==> config.mk <==
export PLATFORM = asap7
export DESIGN_NAME = conv_bitplane_driver
export DESIGN_NICKNAME = d
export VERILOG_FILES = /design/src/rtl/conv_bitplane_driver.sv
export SDC_FILE = /design/constraint.sdc
export NUM_CORES = 1
export LEC_CHECK = 0
export ABC_CLOCK_PERIOD_IN_PS = 960
export BUFFER_PORTS_ARGS = -buffer_cell BUFx4_ASAP7_75t_R
export CAP_MARGIN = 20
export CELL_PAD_IN_SITES_DETAIL_PLACEMENT = 0
export CELL_PAD_IN_SITES_GLOBAL_PLACEMENT = 1
export CORE_MARGIN = 2.5
export CORE_UTILIZATION = 48
export CORNER = WC
export CTS_BUF_LIST = BUFx4_ASAP7_75t_R BUFx8_ASAP7_75t_R
export CTS_CLUSTER_SIZE = 10
export DETAILED_ROUTE_END_ITERATION = 8
export PLACE_DENSITY = 0.82
export REMOVE_ABC_BUFFERS = 1
export SLEW_MARGIN = 20
export SYNTH_ARGS = -nofsm -noshare
export SYNTH_HDL_FRONTEND = slang
export SYNTH_SLANG_ARGS = --single-unit
==> constraint.sdc <==
# times in ps, capacitances in fF
create_clock -name clk -period 960 [get_ports clk]
set_clock_uncertainty 15 [all_clocks]
set_input_delay 96 -clock clk [delete_from_list [all_inputs] [get_ports clk]]
set_output_delay 96 -clock clk [all_outputs]
set_load 5 [all_outputs]
==> src/rtl/conv_bitplane_driver.sv <==
// Bit-serial driver for the 4-input distributed-arithmetic conv kernel: streams activation
// bit-planes LSB first and shift-accumulates kernel output. Define CONV_SIGNED_EN for two's complement.
module conv_bitplane_driver #(
  parameter int DATA_W = 8,
  parameter int KOUT_W = 12,
  parameter int ACC_W  = KOUT_W + DATA_W
) (
  input  logic                  clk,
  input  logic                  reset,
  input  logic                  in_valid,
  output logic                  in_ready,
  input  logic [4*DATA_W-1:0]   in_data,
  output logic [3:0]            kin,
  input  logic [KOUT_W-1:0]     kout,
  output logic                  out_valid,
  input  logic                  out_ready,
  output logic [ACC_W-1:0]      out_data,
  output logic                  busy
);

  localparam int BW = (DATA_W > 1) ? $clog2(DATA_W) : 1;

  localparam logic [1:0] IDLE  = 2'd0;
  localparam logic [1:0] SHIFT = 2'd1;
  localparam logic [1:0] DRAIN = 2'd2;
  localparam logic [1:0] HOLD  = 2'd3;

  localparam logic [BW-1:0] LAST_PLANE = BW'(DATA_W - 1);

  logic [1:0]            state;
  logic [4*DATA_W-1:0]   act;
  logic [BW-1:0]         b;
  logic [ACC_W-1:0]      acc;

  logic [BW-1:0]         d;
  logic                  acc_en;
  logic [ACC_W-1:0]      kout_ext;
  logic [ACC_W-1:0]      term;
  logic [ACC_W-1:0]      acc_next;

  assign in_ready  = (state == IDLE);
  assign out_valid = (state == HOLD);
  assign busy      = (state != IDLE);
  assign out_data  = acc;
  assign kout_ext  = ACC_W'(kout);

  // kout lags kin by one cycle, so the plane being absorbed is b-1 in SHIFT and the last plane in DRAIN.
  always_comb begin
    d      = (state == DRAIN) ? LAST_PLANE : b - 1'b1;
    acc_en = ((state == SHIFT) && (b != '0)) || (state == DRAIN);
    term   = kout_ext << d;
`ifdef CONV_SIGNED_EN
    acc_next = (d == LAST_PLANE) ? acc - term : acc + term;
`else
    acc_next = acc + term;
`endif
  end

  always_comb begin
    kin = '0;
    if (state == SHIFT) begin
      for (int unsigned k = 0; k < 4; k++) begin
        kin[k] = act[k*DATA_W + int'(b)];
      end
    end
  end

  always_ff @(posedge clk or posedge reset) begin
    if (reset) begin
      state <= IDLE;
      act   <= '0;
      b     <= '0;
      acc   <= '0;
    end else begin
      if (acc_en) acc <= acc_next;
      case (state)
        IDLE: begin
          if (in_valid) begin
            act   <= in_data;
            acc   <= '0;
            b     <= '0;
            state <= SHIFT;
          end
        end
        SHIFT: begin
          if (b == LAST_PLANE) begin
            b     <= '0;
            state <= DRAIN;
          end else begin
            b <= b + 1'b1;
          end
        end
        DRAIN: state <= HOLD;
        HOLD: begin
          if (out_ready) state <= IDLE;
        end
        default: state <= IDLE;
      endcase
    end
  end

endmodule

Word-level counts from Yosys, hierarchy flattened

Cells that the tools add are included.

Flip-flop bits (word level): 57
Input port bits: 48
Logic and storage cells: 51

Add/subtract/negate cells: 6
Magnitude comparators: 4
Equality and inequality tests: 7
Shifts and indexed selects: 1
Muxes and demuxes: 20
Reduce and logical (&&, ||, !) cells: 9

Operators with widths:

| kind                                                        | number |
|---|---|
| 2-to-1 mux 20 bit                                           | 3 |
| adder 20 bit                                                | 1 |
| << shifter 12 x 3 -> 20 bit                                 | 1 |
| binary-select mux 1 bit (select 5 bit)                      | 3 |
| adder 5 x 3 -> 6 bit (first input constant)                 | 2 |
| less-than comparator 6 bit (second input constant)          | 2 |
| 2-to-1 mux 3 bit                                            | 3 |
| one-hot mux 2 bit (4 select lines)                          | 1 |
| less-than comparator 3 x 6 -> 1 bit (second input constant) | 1 |
| less-than comparator 5 x 6 -> 1 bit (second input constant) | 1 |
| 2-to-1 mux 2 bit                                            | 3 |
| one-hot mux 3 bit (2 select lines)                          | 1 |
| adder 4 x 3 -> 5 bit (first input constant)                 | 1 |
| equality test 2 bit (second input constant)                 | 2 |
| 2-to-1 mux 1 bit                                            | 4 |
| 2-to-1 mux 4 bit                                            | 1 |
| != test 2 x 1 -> 1 bit (second input constant)              | 2 |
| AND reduction 2 bit                                         | 2 |
| nonzero test 2 bit                                          | 2 |
| adder 3 x 1 -> 3 bit (second input constant)                | 1 |
| binary-select mux 1 bit (select 3 bit)                      | 1 |
| equality test 3 bit (second input constant)                 | 1 |
| AND reduction 3 bit                                         | 1 |
| nonzero test 3 bit                                          | 1 |
| other kinds (6)                                             | 6 |

Depth between registers and ports, before layout

Depth after elaboration: 7
Mapped depth: 16

Worst setup path before layout

No wires, ideal clock.

Path type: flip-flop to flip-flop
From: register b[0]
To: register acc[12] (netlist: out_data[12])
Library setup time: 34.1 ps
Data arrival time: 754.4 ps
Required time: 910.9 ps
Slack: 156.5 ps
Cell stages (with the launch flop): 17
Buffers on the path: 2
Period minus slack after synthesis: 803.5 ps
Cell sequence: DFFASRHQNx1 BUFx6f INVx2 BUFx2 AND2x2 AND4x1 AND2x2 INVx1 FAx1 AO31x2 AOI21x1 OR4x1 AO211x2 NAND3x1 XNOR2x2 AOI21x1 OA21x2

Cells in the longest elaborated chain, start to end: 7

Ends and longest elaborated chain:

| what                        | line | text |
|---|---|---|
| start: declaration          | 32   | `logic [BW-1:0] b;` |
| start signal: assignment    | 90   | `b <= b + 1'b1;` |
| subtractor 3 x 1 -> 3 bit   | 49   | `d = (state == DRAIN) ? LAST_PLANE : b - 1'b1;` |
| 2-to-1 mux 3 bit            | 49   |  |
| << shifter 12 x 3 -> 20 bit | 51   | `term = kout_ext << d;` |
| adder 20 bit                | 55   | `acc_next = acc + term;` |
| 2-to-1 mux 20 bit (*)       | 75   | `if (acc_en) acc <= acc_next;` |
| 2-to-1 mux 20 bit           | 78   | `if (in_valid) begin` |
| 2-to-1 mux 20 bit (*)       | 76   | `case (state)` |
| end signal: assignment      | 75   |  |
| end: declaration            | 33   | `logic [ACC_W-1:0] acc;` |

Every way passes the cells marked *; elsewhere a longest branch is shown, timed or not.
A chain may end at the register's enable or synchronous reset.

Worst setup path after layout

From: register b[0]
To: register acc[16] (netlist: out_data[16])

The elaborated chain is that of the path after synthesis.

==> summary.txt <==
Status
  • Status: finished, final reports clean

Route
  • First-pass iteration count of the detailed router: 4
  • Drt drc: 0
  • Wire length per cell: 2.44 um
  • Iteration-0 DRC Markers: approximately 230
  • Routed vias: slightly below 7000
  • Vias/cell: a little under 8
  • Routed Antenna Nets: 0
  • Routed Wire Length: around 2.1 mm

CTS
  • Post-CTS Setup Inserts: 0
  • Max Buffers Root-to-Sink: 2
  • Root Buffer Master: BUFx4
  • Worst-path clk slew: between 30 and 40 ps
  • CTS tree: built
  • CTS H-tree lvls: 3
  • Clock Sinks: 57
  • CTS buffer count: 9
  • Worst-Skew Late Latency: approximately 93 ps

Yosys
  • Flops & latches, synth: 57
  • Mapped Area: 83.1 um2
  • Syn Inst Count: 661
  • Yosys cell types: 44
  • Synth Area per Inst: approximately 0.13 um2
  • Register area share after synthesis: roughly a quarter
  • Synth warn: 1

Floorplanning
  • Die Height: 18.2 um
  • Site Rows: between 40 and 50
  • Core area: about 170 um2
  • Die X: about 18 um
  • Die area: around 330 um2
  • Initial Util: 50.1%
  • I/O pin count: 75

Place
  • I/O Buffers: between 70 and 80
  • Post-DP HPWL: approximately 1.7 mm
  • Placer Congestion: around 0.6

Critical path
  • Class of the most critical setup path: reg -> reg
  • Register-to-register setup slack: 73 ps
  • FF-to-FF Start: b[0]
  • Worst reg2reg endpoint: out_data[16]
  • Startpoint Class: flip-flop
  • Critical path fanouts, max: 19
  • R2r worst-path depth: 11
  • Critical Path AT: between 900 and 1000 ps
  • Type of element capturing the critical path: flip-flop
  • Req. time, crit path: a little over 1000 ps

Timing
  • Final setup viols: 0
  • Fin. max-slew vios: 0
  • RSZ-0062 raised after global routing: no
  • Worst-margin pin slew: approximately 240 ps
  • FMAX: about 1100 MHz
  • Minimum clock period: roughly 890 ps
  • Setup TNS: 0 ps
  • Period Utilization, post-route: just over 90%
  • Rel. slew slack: 25.4%
  • Final hold viol count: 0
  • Hold slack: around 26 ps

Layout
  • Area delta synth->final: 14.7%
  • Commonest cells after routing, fill and taps aside: 83 x BUFx4, 58 x NAND2x1, 57 x DFFASRHQNx1, 57 x TIEHIx1, 55 x INVx1
  • Most common cell after layout, fill and taps aside: BUFx4
  • Antenna Diode Count: 0
  • Final Util: a little under three fifths
  • Share of layout cells above drive strength 1: approximately two fifths
  • NumNets Final: between 800 and 900

Global routing
  • First-pass GRT wire length: between 3 and 4 mm
  • Pin count of the biggest net entering global routing: 66
  • Total grt overflow: 0
  • Vias in the first global route: between 6000 and 7000
  • GRT Overall Usage: just under 8%

Min path
  • Worst hold start: in_data[6]
  • Hold endpoint: act[6]
  • Worst min path class: in -> reg
  • Hold path depth: 2

Job
  • Max cap viols: 0
layer usage:
layer / global-route usage (%) / routed length (um) / vias up
M2: 15.8 / 748 / 3730
M5: 2.13 / 76 / 0
M6: 0 / 0 / 0
M3: 16.1 / 1050 / 427
M4: 3.45 / 249 / 70
M7: 0 / 0 / -
M1: - / - / 2552
sequential cells by signal, indices dropped and copies added (netlist names):
register and cells:
b 3, state 2, act 32, out_data 20
repair_timing:
item | 4_1_cts | 5_1_grt
gates resized for setup | 0 | 0
hold buffers | 0 | 1
hold endpoints to repair | 0 | 1
cell usage after synthesis, drive strengths merged:
cell type | instances | area [um2]
AO211 | 1 | 0.233
AOI22 | 6 | 0.875
AO32 | 6 | 0.700
MAJ | 10 | 1.31
FA | 1 | 0.204
OR3 | 39 | 3.41
XOR2 | 2 | 0.321
OAI21 | 18 | 2.10
AOI21 | 9 | 1.05
AND3 | 27 | 2.38
AND2 | 42 | 3.67
OAI22 | 7 | 1.02
AO33 | 3 | 0.437
XNOR2 | 27 | 4.36
OR2 | 17 | 1.49
TIEHI | 1 | 0.0437
NOR2 | 18 | 1.57
NAND3 | 5 | 0.802
OR4 | 25 | 2.55
OA211 | 22 | 2.57
INV | 57 | 2.51
OA31 | 7 | 1.53
NAND2 | 58 | 5.07
OA21 | 53 | 5.41
AO31 | 4 | 0.933
NOR3 | 9 | 1.44
AO21 | 28 | 2.46
AND4 | 20 | 2.04
AOI221 | 5 | 1.02
AO221 | 15 | 2.19
OR5 | 3 | 0.350
AOI211 | 5 | 0.875
AO222 | 1 | 0.175
BUF | 46 | 3.47
AO22 | 4 | 0.525
OA22 | 1 | 0.146
DFFASRHQN | 57 | 21.6
AND5 | 2 | 0.233
worst max-delay path, cell delays in order (launching register included):
cell         delay (ps)
DFFASRHQNx1         137
AND2x2               71
XNOR2x1              71
NAND2x1             103
OA211x2             100
OR4x1                79
OR4x1                75
AO211x2              52
AO31x2               39
NAND2x1              37
OA211x2              51
OR3x1                24
through the flow:
| step | setup WS, ps | cell area [um2] | instances |
|---|---|---|---|
| detailed placement | 90.0 | 93.5 | 853 |
| finish | 73.5 | 95.3 | 870 |
| floorplan | 20.3 | 82.1 | 671 |
| global route | 55.4 | 95.3 | 870 |
| CTS | 85.0 | 95.3 | 869 |
| global placement | 105 | 93.5 | 853 |
worst max path at each step:
stage,start,endpoint,cells after the start
floorplan,b[1],out_data[12],11
global placement,b[0],out_data[12],11
detailed placement,b[0],out_data[16],11
CTS,b[0],out_data[16],11
global route,b[0],out_data[16],11
finish,b[0],out_data[16],11
kinds of logic after synthesis:
family / Yosys count / share of synthesized area [%]
xor gates and xnor gates: 29 / 5.63
AOI/OAI and AO/OA: 195 / 29.2
buffers and inverters: 103 / 7.19
DFF: 57 / 26.0
other: 1 / 0.0526
and+or+nand+nor: 265 / 30.1
adders and majority gates: 11 / 1.82
cell type report:
| cell class | instances | area [um2] |
|---|---|---|
| tap | 94 | 2.74 |
| clock buffer | 9 | 0.919 |
| inverter | 57 | 2.54 |
| tie | 57 | 2.49 |
| timing repair buffer | 89 | 8.70 |
| clock inverter | 7 | 0.860 |
| sequential | 57 | 21.6 |
| fill | 947 | 70.5 |
| multi-input combinational | 500 | 55.5 |
Power is left out: the tool's default activity adds up to more than one toggle a clock period on the data nets, which glitch-free logic cannot reach.
